## src/rtl/fifo_op_sched_pkg.sv

```systemverilog
// Shared constants for the three-FIFO single-bit operator scheduler:
// bus address map, operator encodings and controller states.
package fifo_op_sched_pkg;

    localparam logic [2:0] ADDR_A      = 3'd4;
    localparam logic [2:0] ADDR_B      = 3'd5;
    localparam logic [2:0] ADDR_RUN    = 3'd6;
    localparam logic [2:0] ADDR_CLR    = 3'd7;

    localparam logic [2:0] RD_A_FULLN  = 3'd0;
    localparam logic [2:0] RD_B_FULLN  = 3'd1;
    localparam logic [2:0] RD_Y_EMPTYN = 3'd2;
    localparam logic [2:0] RD_Y_DATA   = 3'd3;
    localparam logic [2:0] RD_RUN      = 3'd6;
    localparam logic [2:0] RD_ERR      = 3'd7;

    localparam logic [1:0] OP_OR       = 2'd0;
    localparam logic [1:0] OP_AND      = 2'd1;
    localparam logic [1:0] OP_XOR      = 2'd2;
    localparam logic [1:0] OP_RSVD     = 2'd3;

    typedef enum logic [1:0] {
        ST_RUN   = 2'd0,
        ST_HALT  = 2'd1,
        ST_CLEAR = 2'd2
    } state_t;

endpackage

```

## src/rtl/fifo_op_sched.sv

```systemverilog
// Bus-facing sequencer for the A/B operand FIFOs and Y result FIFO.
//   state    | meaning
//   ST_RUN   | operator fires whenever both operands and result space exist
//   ST_HALT  | bus traffic only, operator never fires
//   ST_CLEAR | fifo_clr held for CLR_CYCLES cycles, bus stalled, then RUN
module fifo_op_sched
    import fifo_op_sched_pkg::*;
#(
    parameter logic [1:0]  OP         = 2'd0,
    parameter int unsigned CLR_CYCLES = 2
) (
    input  logic       CLK,
    input  logic       RST_N,
    input  logic [2:0] write_address,
    input  logic       write_data,
    input  logic       write_en,
    output logic       write_rdy,
    input  logic [2:0] read_address,
    input  logic       read_en,
    output logic       read_data,
    output logic       read_rdy,
    input  logic       a_full_n,
    input  logic       a_empty_n,
    input  logic       a_dout,
    input  logic       b_full_n,
    input  logic       b_empty_n,
    input  logic       b_dout,
    input  logic       y_full_n,
    input  logic       y_empty_n,
    input  logic       y_dout,
    output logic       a_enq,
    output logic       a_deq,
    output logic       a_din,
    output logic       b_enq,
    output logic       b_deq,
    output logic       b_din,
    output logic       y_enq,
    output logic       y_deq,
    output logic       y_din,
    output logic       fifo_clr
);

    localparam logic [3:0] CLR_LOAD = 4'(CLR_CYCLES - 1);

    state_t     state_q, state_d;
    logic [3:0] clr_cnt_q, clr_cnt_d;
    logic       err_q, err_d;
    logic       in_clear, wr_acc, rd_acc, fire, op_res, rd_val;

    assign in_clear = (state_q == ST_CLEAR);

    always_comb begin
        write_rdy = 1'b0;
        if (!in_clear) begin
            case (write_address)
                ADDR_A:  write_rdy = a_full_n;
                ADDR_B:  write_rdy = b_full_n;
                default: write_rdy = 1'b1;
            endcase
        end
    end

    assign read_rdy = !in_clear;
    assign wr_acc   = write_en && write_rdy;
    assign rd_acc   = read_en && read_rdy;

    assign fire = (state_q == ST_RUN) && a_empty_n && b_empty_n && y_full_n;

    // Reserved encoding falls through to OR.
    always_comb begin
        case (OP)
            OP_AND:  op_res = a_dout & b_dout;
            OP_XOR:  op_res = a_dout ^ b_dout;
            default: op_res = a_dout | b_dout;
        endcase
    end

    assign a_enq    = wr_acc && (write_address == ADDR_A);
    assign b_enq    = wr_acc && (write_address == ADDR_B);
    assign a_din    = a_enq & write_data;
    assign b_din    = b_enq & write_data;
    assign a_deq    = fire;
    assign b_deq    = fire;
    assign y_enq    = fire;
    assign y_din    = fire & op_res;
    assign y_deq    = rd_acc && (read_address == RD_Y_DATA) && y_empty_n;
    assign fifo_clr = in_clear;

    always_comb begin
        state_d   = state_q;
        clr_cnt_d = clr_cnt_q;
        case (state_q)
            ST_RUN, ST_HALT: begin
                if (wr_acc && (write_address == ADDR_RUN)) begin
                    state_d = write_data ? ST_RUN : ST_HALT;
                end else if (wr_acc && (write_address == ADDR_CLR) && write_data) begin
                    state_d   = ST_CLEAR;
                    clr_cnt_d = CLR_LOAD;
                end
            end
            ST_CLEAR: begin
                if (clr_cnt_q == 4'd0) state_d = ST_RUN;
                else                   clr_cnt_d = clr_cnt_q - 4'd1;
            end
            default: state_d = ST_RUN;
        endcase
    end

    // A set in the same cycle as a read-7 clear wins so no error is lost.
    always_comb begin
        err_d = err_q;
        if (in_clear) begin
            err_d = 1'b0;
        end else begin
            if (rd_acc && (read_address == RD_ERR)) err_d = 1'b0;
            if (wr_acc && (write_address < ADDR_A)) err_d = 1'b1;
            if (rd_acc && (read_address == RD_Y_DATA) && !y_empty_n) err_d = 1'b1;
        end
    end

    always_comb begin
        rd_val = 1'b0;
        case (read_address)
            RD_A_FULLN:  rd_val = a_full_n;
            RD_B_FULLN:  rd_val = b_full_n;
            RD_Y_EMPTYN: rd_val = y_empty_n;
            RD_Y_DATA:   rd_val = y_empty_n & y_dout;
            RD_RUN:      rd_val = (state_q == ST_RUN);
            RD_ERR:      rd_val = err_q;
            default:     rd_val = 1'b0;
        endcase
    end

    always_ff @(posedge CLK or negedge RST_N) begin
        if (!RST_N) begin
            state_q   <= ST_RUN;
            clr_cnt_q <= 4'd0;
            err_q     <= 1'b0;
            read_data <= 1'b0;
        end else begin
            state_q   <= state_d;
            clr_cnt_q <= clr_cnt_d;
            err_q     <= err_d;
            if (rd_acc) read_data <= rd_val;
        end
    end

endmodule
```

## config.mk

```make
export PLATFORM = ihp-sg13g2
export DESIGN_NAME = fifo_op_sched
export DESIGN_NICKNAME = d
export VERILOG_FILES = /design/src/rtl/fifo_op_sched_pkg.sv /design/src/rtl/fifo_op_sched.sv
export SDC_FILE = /design/constraint.sdc
export NUM_CORES = 1
export LEC_CHECK = 0
export BUFFER_PORTS_ARGS = -buffer_cell sg13g2_buf_2
export CAP_MARGIN = 20
export CELL_PAD_IN_SITES_DETAIL_PLACEMENT = 0
export CELL_PAD_IN_SITES_GLOBAL_PLACEMENT = 1
export CORE_AREA = 20 20 83 86
export DETAILED_ROUTE_END_ITERATION = 12
export DIE_AREA = 0 0 103 106
export PLACE_DENSITY_LB_ADDON = 0.1
export SLEW_MARGIN = 20
export SYNTH_ARGS = -nofsm -noshare
export SYNTH_HDL_FRONTEND = slang
export SYNTH_SLANG_ARGS = --single-unit
export TNS_END_PERCENT = 20
```

## constraint.sdc

```tcl
create_clock -name CLK -period 0.9 [get_ports CLK]
set_input_delay 0.18 -clock CLK [delete_from_list [all_inputs] [get_ports CLK]]
set_output_delay 0.18 -clock CLK [all_outputs]
set_load 0.005 [all_outputs]
```

# Yosys cells after proc, flatten, opt, wreduce, memory -nomap -nowiden
# Cells that the tools add are included.
# Widths: inputs -> output; s select.
[totals] out_inout_bits=13 inputBits=20 ff_bits=8 elab_cells=68
[op_classes] bitwise=5 order_cmp=1 n_addsub=1 mux=16 n_reduce_logical=25 n_eq_ne=16
[op_table] cell="$eq 3x3->1 const B" n=6
[op_table] cell="$logic_and 1x1->1" n=15
[op_table] cell="$mux 4" n=3
[op_table] cell="$pmux 4 s2" n=1
[op_table] cell="$eq 3x2->1 const B" n=2
[op_table] cell="$mux 1" n=6
[op_table] cell="$mux 2" n=3
[op_table] cell="$ne 2x2->1 const B" n=3
[op_table] cell="$pmux 1 s6" n=1
[op_table] cell="$and 1x1->1" n=4
[op_table] cell="$logic_not 4->1" n=1
[op_table] cell="$pmux 2 s2" n=1
[op_table] cell="$reduce_and 4->1" n=1
[op_table] cell="$reduce_bool 4->1" n=1
[op_table] cell="$sub 4x1->4 const B" n=1
[op_table] cell="$eq 3x1->1 const B" n=1
[op_table] cell="$logic_not 3->1" n=1
[op_table] cell="$lt 3x3->1 const B" n=1
[op_table] cell="$ne 3x3->1 const B" n=1
[op_table] cell="$eq 2x1->1 const B" n=1
[op_table] cell="$eq 2x2->1 const B" n=1
[op_table] cell="$logic_not 1->1" n=2
[op_table] cell="$logic_not 2->1" n=1
[op_table] cell="$ne 2x1->1 const B" n=1
[op_table] cell="other kinds (5)" n=5

# Depth between registers and ports, before layout
# Gate-level depths: netlist of run 1.
[depth] ltp_word=9 ltp_mapped=6 mapped_depth_nobuf=5

# Least setup slack after synthesis of run 1
# OpenSTA, ideal clock, no wires.
[synth_timing] kind="register to output" startpoint="reg state_q[0]" endpoint="out a_din" t_required_ps=720 arrival_ps=699 setup_slack_ps=21 path_stages_with_launch=6 cell_sequence="dfrbpq_1 > nand2b_2 > inv_2 > buf_8 > nor4_2 > and2_1"
[synth_between] elab_chain_cells=5
[synth_rtl] element="from (decl)" line_no="fifo_op_sched.sv:45" source="state_t state_q, state_d;"
[synth_rtl] element="from (signal assigned)" line_no="fifo_op_sched.sv:141" source="state_q <= state_d;"
[synth_rtl] element="$eq 2x2->1" line_no="fifo_op_sched.sv:50" source="assign in_clear = (state_q == ST_CLEAR);"
[synth_rtl] element="net fifo_clr" line_no="fifo_op_sched.sv:40" source="output logic fifo_clr"
[synth_rtl] element="$mux 1" line_no="fifo_op_sched.sv:54" source="if (!in_clear) begin"
[synth_rtl] element="$logic_and 1x1->1" line_no="fifo_op_sched.sv:64" source="assign wr_acc = write_en && write_rdy;"
[synth_rtl] element="$logic_and 1x1->1" line_no="fifo_op_sched.sv:78" source="assign a_enq = wr_acc && (write_address == ADDR_A);"
[synth_rtl] element="net a_enq" line_no="fifo_op_sched.sv:31" source="output logic a_enq,"
[synth_rtl] element="$and 1x1->1" line_no="fifo_op_sched.sv:80" source="assign a_din = a_enq & write_data;"
[synth_rtl] element="to (decl)" line_no="fifo_op_sched.sv:33" source="output logic a_din,"
# The timed path passes the listed nets, and every way through them passes these cells.

# Worst setup path in the final report of run 1
[layout_timing] startpoint="reg state_q[0]" endpoint="out y_deq"
[layout_between] elab_chain_cells=5
[layout_rtl] element="$eq 2x2->1" line_no="fifo_op_sched.sv:50"
[layout_rtl] element="$logic_not 1->1" line_no="fifo_op_sched.sv:63" source="assign read_rdy = !in_clear;"
[layout_rtl] element="$logic_and 1x1->1" line_no="fifo_op_sched.sv:65" source="assign rd_acc = read_en && read_rdy;"
[layout_rtl] element="$logic_and 1x1->1 (2 in series)" line_no="fifo_op_sched.sv:86" source="assign y_deq = rd_acc && (read_address == RD_Y_DATA) && y_empty_n;"
[layout_rtl] element="to (decl)" line_no="fifo_op_sched.sv:38" source="output logic y_deq,"
# No other way between the ends.

==> results.md, run 1 <==
- Layout Nets: 149
- DRC: 0
- Vias in the first global route: 692
- Core ar.: 3770 µm²
- Worst clock skew: 0.00270 ns
- Top cells by area, synth: dfrbpq_1 (38%), nor3_1 (7.1%), o21ai_1 (5.3%), inv_1 (4.2%), nor4_2 (4.2%)
- Slew HR: 0.937
- Outcome: finished with violations
- Crit Path Max Fanout: 4
- Die Y: 106 µm
- Leading cell types in the layout, fill and taps excluded: buf_2 (37), buf_1 (20), inv_1 (8), dfrbpq_1 (8)
- Antenna violations before repair: 0
- Initial core utilization: 0.272
- Root Driver: buf_2
- Netlist Area Pre-Place: approximately 1000 µm²
- Num tapcells: 0
- Worst vdd ir: between 6 and 7 mV
- CTS Buf Count: 3
- CTS tree: done
- Clock sink count: 8
- Avg WL per Cell: a little over 20 µm
- Area grow syn2layout: 45.0%
- Primary FF master, synth: dfrbpq_1
- Die area: about 11000 µm²
- Std cell rows: 16
- #FFs+latches synth: 8
- Vias: 657
- Worst-Margin Slew: about 0.16 ns
- Failing checks: setup timing
- Sequential fraction of the synthesis area: 0.382
- Setup crit end kind: primary output
- Chip width: 103 µm
- Max-fanout violation count: 0
- H-tree levels: 1
- Final Cycle Share: 1.11
- Fillers: 255
- Register area: 392 µm²
- Most common cell after layout, fill and taps aside: buf_2
- Max Buffers Root-to-Sink: 2
- # Max-Cap Violations: 0
- Multi-input gate area: 559 µm²
- First-pass GRT wire length: 4.23 mm
- Yosys warning total: 1
- Share of cells above drive strength 1: 0.354
- Post-route cell area: 1490 µm²
- # diodes: 0
- Total GRT Usage: 0.0361
- GPL Wtd Cong: roughly 0.53
- Unrepaired setup endpoints after global routing: yes
- Critical path type: reg2out
- Power Dens Cells: 743 nW/µm²
- Worst EP arrival: between 0.8 and 0.9 ns
- Final worst slack: -0.0953 ns
- Grt total ovfl: 0
- Routed wire length: 2.62 mm
- Clk slew on worst S/H paths: 0.05 ns
- Synthesized area per cell: 14.0 µm²
- PortBufs: 32
- Yosys cell types: 26
- Clock latency on the worst-skew pair: 0.15 ns
- Tmin final: 0.995 ns
- Detail Placement HPWL: approximately 2.3 mm
- Pins Over Slew Limit: 0
- Vias per inst: 5.17
- Synth top area share: 0.382
- Hold_buf cts: 0
- Startpoint Class: register
- Final ANT Viol Nets: 0
- Critical Path RT: 0.72 ns
- Worst hold path type: in2reg
- Finished Core Util: 0.394
- Synth Instances: 73
- Post-synth top area cell: dfrbpq_1
- I/O pin total: 33
- # setup viols final: 9
- Initial DRC count: 16
- Pin count of the biggest net entering global routing: 9
- Final hold vios: 0
- Total leakage power: 148 nW
- Syn_nets: 93
- Achievable Freq: 1.00 GHz
- Fin Hold WS: 0.178 ns
- Cell Area, Placed: 1400 µm²
- Detailed Routing Iterations Pass 1: 4
[sequential cells by signal (all words and copies together) (netlist names)]
register,flops
clr_cnt_q,4
read_data,1
state_q,2
err_q,1
[what timing repair did]
item | in CTS | in global routing
gates resized for setup | 3 | 0
setup buffers | 5 | 0
endpoints found under the setup margin | 10 | 15
cloned | 0 | 0
pin swaps | 5 | 1
[power by group]
group	internal, W	switching (W)
Combinational	0.000153	0.000126
Sequential	0.000627	0.0000608
Clock	0.0000658	0.0000710
[synthesized netlist by cell type (all sizes together), types with 2 or more instances]
| library cell | n |
|---|---|
| a221oi | 2 |
| nand2b | 3 |
| a21o | 3 |
| nand2 | 3 |
| or2 | 2 |
| buf | 3 |
| nor2b | 2 |
| nand4 | 3 |
| inv | 9 |
| nor2 | 5 |
| nor3 | 8 |
| a21oi | 4 |
| nand3 | 2 |
| o21ai | 6 |
| and2 | 3 |
| dfrbpq | 8 |
| nor4 | 3 |
[area by class of cell]
type | instances | area share
multi-input combinational | 53 | 0.376
clock buffer | 3 | 0.0183
timing repair buffer | 54 | 0.305
sequential | 8 | 0.264
inverter | 9 | 0.0366
[metrics by stage]
step	instances	TNS, ns	setup WS [ns]	power, W
after CTS	127	-0.478	-0.0952	0.00111
after detailed placement	119	-0.0461	-0.0142	0.000967
after global placement	119	-0.0116	-0.00603	0.000970
final	127	-0.405	-0.0953	0.00110
after floorplan	73	0	0.0208	0.000847
after global routing	127	-1.29	-0.161	0.00117
[metal layers]
layer | track usage | vias to the layer above | wire length (µm) | share of wire
Metal5 | 0 | - | 0 | 0
Metal4 | 0 | 0 | 49 | 0.019
Metal3 | 0.0675 | 6 | 1370 | 0.52
Metal2 | 0.0782 | 281 | 1200 | 0.46
Metal1 | - | 370 | - | -
[worst paths after layout]
path	from	endpoint	slack, ns	depth (start not counted)
min in group asynchronous	RST_N	clr_cnt_q[3]$_DFFE_PN0P_	0.28	1
min reg2reg	clr_cnt_q[3]$_DFFE_PN0P_	clr_cnt_q[3]$_DFFE_PN0P_	0.33	2
min	y_empty_n	err_q$_DFFE_PN0P_	0.18	2
max reg2reg	state_q[0]$_DFFE_PN0P_	err_q$_DFFE_PN0P_	-0.07	9
max	state_q[0]$_DFFE_PN0P_	y_deq	-0.1	6
max in group asynchronous	RST_N	read_data$_DFFE_PN0P_	0.60	1
[critical path: stages (launching register included)]
cell and delay [ns]:
dfrbpq_1 0.19, nand2b_2 0.10, inv_4 0.04, nor3_2 0.08, nand3_1 0.10, nor2_1 0.07
buf_2 0.09
[cells by family (layout without fill, tap and decap cells)]
family / Yosys count / after routing / share of synthesized area
simple gates: 37 / 37 / 0.366
compound gates: 16 / 16 / 0.165
buf+inv: 12 / 66 / 0.0867
flops: 8 / 8 / 0.382
(Power assumes the default switching activity.)
==> run 2, diff against run 1 <==
Clock period 0.9 ns to 0.8 ns, I/O delays scaled along.
==> run 2 against run 1 <==
  * The run still ends with setup timing unresolved
  * Register-to-register slack lost 0.11 ns
  * Flip-flop and latch count is the same
  * Power grew 15%
  * Critical path depth is the same
  * Sequential power grew 13%
  * Worst setup slack lost 0.12 ns
  * First-iteration DRC count shrank 75%
  * Clock power grew 20%
  * Design area grew 2.3%
  * Sequential share of layout area shrank 0.60 points
  * Routed wire length grew 4.6%
  * Critical path type unchanged
  * Critical endpoint is now a_din
  * Largest power group unchanged
==> results.md, run 2 (synthesis gave the netlist of run 1 again) <==
- Outcome: finished with violations
- Failing checks: setup timing
- Avg WL per Cell: 21.3 µm (+3.0%)
- GPL Wtd Cong: 0.538 (+2.3%)
- DRC: 0 (unchanged)
- Pins Over Slew Limit: 0 (unchanged)
- Total GRT Usage: 0.0371 (+0.000963)
- Setup crit end kind: primary output
- Startpoint Class: register
- Routed wire length: 2.75 mm (+4.6%)
- PortBufs: 32 (unchanged)
- I/O pin total: 33 (unchanged)
- Share of cells above drive strength 1: 0.372 (+0.0178)
- Chip width: 103 µm (unchanged)
- Crit Path Max Fanout: 3 (-1)
- Most common cell after layout, fill and taps aside: buf_2
- WL Metal2: 1.28 mm (+6.7%)
- Largest stage delay, worst path: 0.19 ns (about the same)
- Total leakage power: 144 nW (-2.8%)
- Root Driver: buf_2
- Final hold vios: 0 (unchanged)
- Power Dens Cells: 833 nW/µm² (+12%)
- Slew HR: 0.938 (about the same)
- Num tapcells: 0 (unchanged)
- Metal4 routed WL: 45 µm (-8.2%)
- Std cell rows: 16 (unchanged)
- Hold_buf cts: 0 (unchanged)
- Critical path type: reg2out
- Clk slew on worst S/H paths: 0.05 ns (about the same)
- Initial core utilization: 0.272 (unchanged)
- Top Metal Used: Metal4
- Clock latency on the worst-skew pair: 0.15 ns (about the same)
- CTS Buf Count: 3 (unchanged)
- Detail Placement HPWL: 2.35 mm (+4.2%)
- Clock sink count: 8 (unchanged)
- Worst-Margin Slew: 0.157 ns (-0.000784 ns)
- CP delay by family, top: simple AND/OR/NAND/NOR gates
- Unrepaired setup endpoints after global routing: yes
- Final Cycle Share: 1.27
- Antenna violations before repair: 0 (unchanged)
- Core ar.: 3770 µm² (unchanged)
- Max Buffers Root-to-Sink: 2 (unchanged)
- # Max-Cap Violations: 0 (unchanged)
- Final ANT Viol Nets: 0 (unchanged)
- Crit path buf inv count: 3 (+1)
- H-tree levels: 1 (unchanged)
- # setup viols final: 17 (+8)
- # diodes: 0 (unchanged)
- Die Y: 106 µm (unchanged)
- Grt total ovfl: 0 (unchanged)
- Hold Path Cell Cnt: 2 (unchanged)
- Worst clock skew: 0.00306 ns (+0.000367 ns)
- Area grow syn2layout: 48.3%
- Tmin final: 1.01 ns
- Setup TNS: -2.02 ns (-1.61 ns)
- Worst EP arrival: 0.85 ns (+0.03 ns)
- Initial DRC count: 4 (-12)
- Max FFs per register: 4 (unchanged)
- Slowest CP cell: dfrbpq_1
- Pin count of the biggest net entering global routing: 9 (unchanged)
- Reg2Reg Depth: 9 (unchanged)
- WP depth: 6 (unchanged)
- Max-fanout violation count: 0 (unchanged)
- Finished Core Util: 0.403 (+0.00914)
- Layout Nets: 151 (+1.3%)
- R2r setup slk: -0.18 ns (-0.11 ns)
- Metal3 wire len: 1.42 mm (+3.4%)
- Largest regs: clr_cnt_q: 4 flops, state_q: 2 flops
- Worst vdd ir: 6.45 mV (+0.71%)
- First-pass GRT wire length: 4.37 mm (+3.4%)
- Detailed Routing Iterations Pass 1: 4 (unchanged)
- Leading cell types in the layout, fill and taps excluded: buf_2 (39), buf_1 (19), inv_1 (8), dfrbpq_1 (8)
- Worst hold path type: in2reg
- CTS tree: done
- Fillers: 263 (+3.1%)
- Vias in the first global route: 743 (+7.4%)
- Cells along the critical path: nand2b_2, inv_4, buf_8, nor4_2, and2_1, buf_2
- Vias per inst: 5.33 (+3.1%)
- Vias: 688 (+4.7%)
- Most flops, register: clr_cnt_q
- Achievable Freq: 0.986 GHz
- Final worst slack: -0.215 ns (-0.119 ns)
- Die area: 10900 µm² (unchanged)
- Critical Path RT: 0.64 ns (-0.08 ns)
-- run 2: changes by cell type in the layout (fill, tap and decap cells not counted), sizes merged --
cell  before  now
buf       57   59
-- run 2: path summary, 6_finish.rpt --
kind | to | from
worst max-delay path | a_din | state_q[0]$_DFFE_PN0P_
worst min-delay path | err_q$_DFFE_PN0P_ | y_empty_n
worst max register to register | err_q$_DFFE_PN0P_ | state_q[0]$_DFFE_PN0P_
worst min register to register | clr_cnt_q[3]$_DFFE_PN0P_ | clr_cnt_q[3]$_DFFE_PN0P_
max in group asynchronous | state_q[0]$_DFFE_PN0P_ | RST_N
min in group asynchronous | clr_cnt_q[0]$_DFFE_PN0P_ | RST_N
-- run 2: routing by layer --
layer	global-route usage	vias to the layer above
Metal1	-	374
Metal2	0.0864	306
Metal3	0.0648	8
Metal4	0	0
Metal5	0	-
-- run 2: final cells by class --
| class | instances | area [µm²] | area share |
|---|---|---|---|
| multi-input cells | 53 | 559 | 0.368 |
| repair buffers | 56 | 488 | 0.321 |
| clock buffers | 3 | 27.2 | 0.0179 |
| flip-flops and latches | 8 | 392 | 0.258 |
| inverters | 9 | 54.4 | 0.0358 |
-- run 2: per-stage QoR --
stage	cell area, µm²	total power (W)	instances	worst slack, ns	hold WS [ns]
3_3_place_gp	1440	0.00110	123	-0.0818	0.317
6_report	1520	0.00127	129	-0.215	0.152
5_1_grt	1520	0.00134	129	-0.275	0.162
2_1_floorplan	1030	0.000952	73	-0.0555	0.241
3_5_place_dp	1440	0.00110	123	-0.0872	0.317
4_1_cts	1510	0.00127	129	-0.227	0.148
-- run 2: what timing repair did --
item	CTS	global route
gates resized for setup	4	2
pin swaps	6	1
setup buffers	3	0
setup endpoints to repair	18	19
-- run 2: power breakdown --
part / switching (W) / internal, W
clock: 0.0000897 / 0.0000743
combinational: 0.000144 / 0.000183
sequential: 0.0000717 / 0.000704
==> run 3, diff against run 2 <==
--- a/constraint.sdc
+++ b/constraint.sdc
@@ -3,2 +3,2 @@
 set_output_delay 0.16 -clock CLK [all_outputs]
-set_load 0.005 [all_outputs]
+set_load 0.02 [all_outputs]
==> run 3 against run 2 <==
  * Critical path type unchanged
  * The run still ends with setup timing unresolved
  * Register-to-register slack gained 0.02 ns
  * Cell count rose by 4.7%
  * Count of clock-buffer cells in the layout did not move
  * Largest power group unchanged
  * Highest routed layer unchanged
==> results.md, run 3 (synthesis gave the netlist of run 1 again) <==
- Crit Reg-Reg Startpoint: state_q[0]$_DFFE_PN0P_
- Total GRT Usage: 0.0383 (+0.00125)
- Switching part of the total: 0.249 (+0.00834)
- Pins Over Slew Limit: 0 (unchanged)
- Avg WL per Cell: 21.1 µm (-0.93%)
- Power Dens Cells: 807 nW/µm² (-3.2%)
- # setup viols final: 17 (unchanged)
- Final hold vios: 0 (unchanged)
- Startpoint Class: register
- Vias per inst: 5.30 (-0.56%)
- Achievable Freq: 0.985 GHz (about the same)
- Vias: 716 (+4.1%)
- GPL Wtd Cong: 0.527 (-2.1%)
- Post-route cell area: 1660 µm² (+8.9%)
- Tmin final: 1.02 ns (+0.000830 ns)
- Psw: 0.000333 W (+9.1%)
- Non-Filler Instances: 135 (+4.7%)
- Crit Path Max Fanout: 4 (+1)
- Die area: 10900 µm² (unchanged)
- Crit Reg-Reg Endpoint: read_data$_DFFE_PN0P_
- Root Driver: buf_2
- DRC: 0 (unchanged)
- Worst clock skew: 0.000745 ns (-0.00232 ns)
- # diodes: 0 (unchanged)
- Pin count of the biggest net entering global routing: 9 (unchanged)
- Pre-CTS WS: -0.0907 ns (-0.00350 ns)
- P_int: 0.00100 W (+4.3%)
- CTS tree: done
- Chip width: 103 µm (unchanged)
- Leading cell types in the layout, fill and taps excluded: buf_2 (34), buf_1 (24), inv_1 (8)
- Cells along the critical path: nand2b_2, inv_4, nor3_2, nand3_1, nor2_1, buf_2
- Critical path type: reg2out
- Critical Path RT: 0.64 ns (about the same)
- Largest stage delay, worst path: 0.19 ns (about the same)
- Worst EP arrival: 0.86 ns (about the same)
- Share of cells above drive strength 1: 0.378 (+0.00568)
- Slowest CP cell: dfrbpq_2
- Combinational share of power: 0.299 (+0.041)
- Final worst slack: -0.215 ns (-0.000830 ns)
- R2r setup slk: -0.16 ns (+0.02 ns)
- CTS Buf Count: 3 (unchanged)
- Vias in the first global route: 744 (+0.13%)
- Fillers: 238 (-9.5%)
- Worst vdd ir: 7.07 mV (+9.6%)
- PortBufs: 32 (unchanged)
- Initial core utilization: 0.272 (unchanged)
- Flop pwr share: 0.584 (-0.028)
- Outcome: finished with violations
- Setup crit end kind: primary output
- Worst hold path type: in2reg
- Detail Placement HPWL: 2.26 mm (-3.8%)
- Max-fanout violation count: 0 (unchanged)
- H-tree levels: 1 (unchanged)
- Num tapcells: 0 (unchanged)
- Clock latency on the worst-skew pair: 0.15 ns (about the same)
- Worst-Margin Slew: 0.141 ns (-0.0161 ns)
- First-pass GRT wire length: 4.55 mm (+4.1%)
- Detailed Routing Iterations Pass 1: 3 (-1)
- Setup crit end: y_deq
- Slew HR: 0.944 (+0.00642)
- I/O pin total: 33 (unchanged)
- Final Cycle Share: 1.27 (about the same)
- Area grow syn2layout: 61.6%
- Failing checks: setup timing
- Clock sink count: 8 (unchanged)
- Placed Instances: 127 (+3.3%)
- Reg2Reg Depth: 8 (-1)
- # Max-Cap Violations: 0 (unchanged)
- Antenna violations before repair: 0 (unchanged)
- Unrepaired setup endpoints after global routing: yes
- Clk slew on worst S/H paths: 0.05 ns (about the same)
- Final ANT Viol Nets: 0 (unchanged)
- Routed wire length: 2.85 mm (+3.7%)
- Std cell rows: 16 (unchanged)
- Fin Hold WS: 0.175 ns (+0.0232 ns)
- Initial DRC count: 13 (+9)
- Die Y: 106 µm (unchanged)
- Grt total ovfl: 0 (unchanged)
- Max FFs per register: 4 (unchanged)
- Clock network power share: 0.117 (-0.013)
- Total leakage power: 143 nW (-0.62%)
- Most common cell after layout, fill and taps aside: buf_2
- Max Buffers Root-to-Sink: 2 (unchanged)
- Worst setup path start: state_q[0]$_DFFE_PN0P_
- Most flops, register: clr_cnt_q
- Layout Nets: 157 (+4.0%)
- Largest regs: clr_cnt_q: 4 flops, state_q: 2 flops
- Cell Area, Placed: 1460 µm² (+1.4%)
- Core ar.: 3770 µm² (unchanged)
## run 3: changes by cell type in the layout (fill, tap and decap cells not counted), sizes merged
cell / delta
buf: +6
## run 3: worst min path at each step
stage | startpoint | end | slack [ns] | cells after the start
2_1_floorplan | y_empty_n | err_q$_DFFE_PN0P_ | 0.24 | 1
3_3_place_gp | clr_cnt_q[3]$_DFFE_PN0P_ | clr_cnt_q[3]$_DFFE_PN0P_ | 0.32 | 2
3_5_place_dp | clr_cnt_q[3]$_DFFE_PN0P_ | clr_cnt_q[3]$_DFFE_PN0P_ | 0.33 | 2
4_1_cts | y_empty_n | err_q$_DFFE_PN0P_ | 0.17 | 2
5_1_grt | y_empty_n | err_q$_DFFE_PN0P_ | 0.17 | 2
6_report | y_empty_n | err_q$_DFFE_PN0P_ | 0.18 | 2
## run 3: area by class of cell
type	count	area [µm²]	area share
clock buffers	3	27.2	0.0164
inverters	9	54.4	0.0329
multi-input cells	53	559	0.337
flip-flops and latches	8	396	0.239
repair buffers	62	621	0.375
## run 3: routing by layer
layer   part of all wire  vias to the layer above  global-route usage  routed length [µm]
Metal5                 0                        -                   0                   0
Metal4             0.013                        0                   0                  38
Metal3              0.51                       10              0.0671                1440
Metal1                 -                      388                   -                   -
Metal2              0.48                      318              0.0892                1370
## run 3: power by group through the flow
stage                     Sequential (W)  Clock (W)  Combinational, W
after global routing            0.000793   0.000179          0.000447
after detailed placement        0.000780          0          0.000339
final                           0.000781   0.000157          0.000399
after floorplan                 0.000775          0          0.000200
after CTS                       0.000772   0.000163          0.000377
after global placement          0.000776          0          0.000341
## run 3: timing repair
item,CTS,global route
gates resized for setup,9,9
hold endpoints to repair,0,0
pin swaps,8,7
hold buffers,0,0
setup buffers,7,1
endpoints found under the setup margin,17,19
## run 3: metrics by stage
| step | setup TNS, ns | total power [W] | utilization |
|---|---|---|---|
| floorplan | -1.17 | 0.000975 | - |
| global placement | -0.642 | 0.00112 | 0.387 |
| detailed placement | -0.783 | 0.00112 | 0.387 |
| CTS | -2.00 | 0.00131 | 0.423 |
| global route | -3.34 | 0.00142 | 0.439 |
| finish | -2.13 | 0.00134 | 0.439 |
## run 3: critical path, delay by kind of cell, from the launching register on
kind	cells	cell delay, ns
simple gates	4	0.37
flops	1	0.19
buf+inv	2	0.15
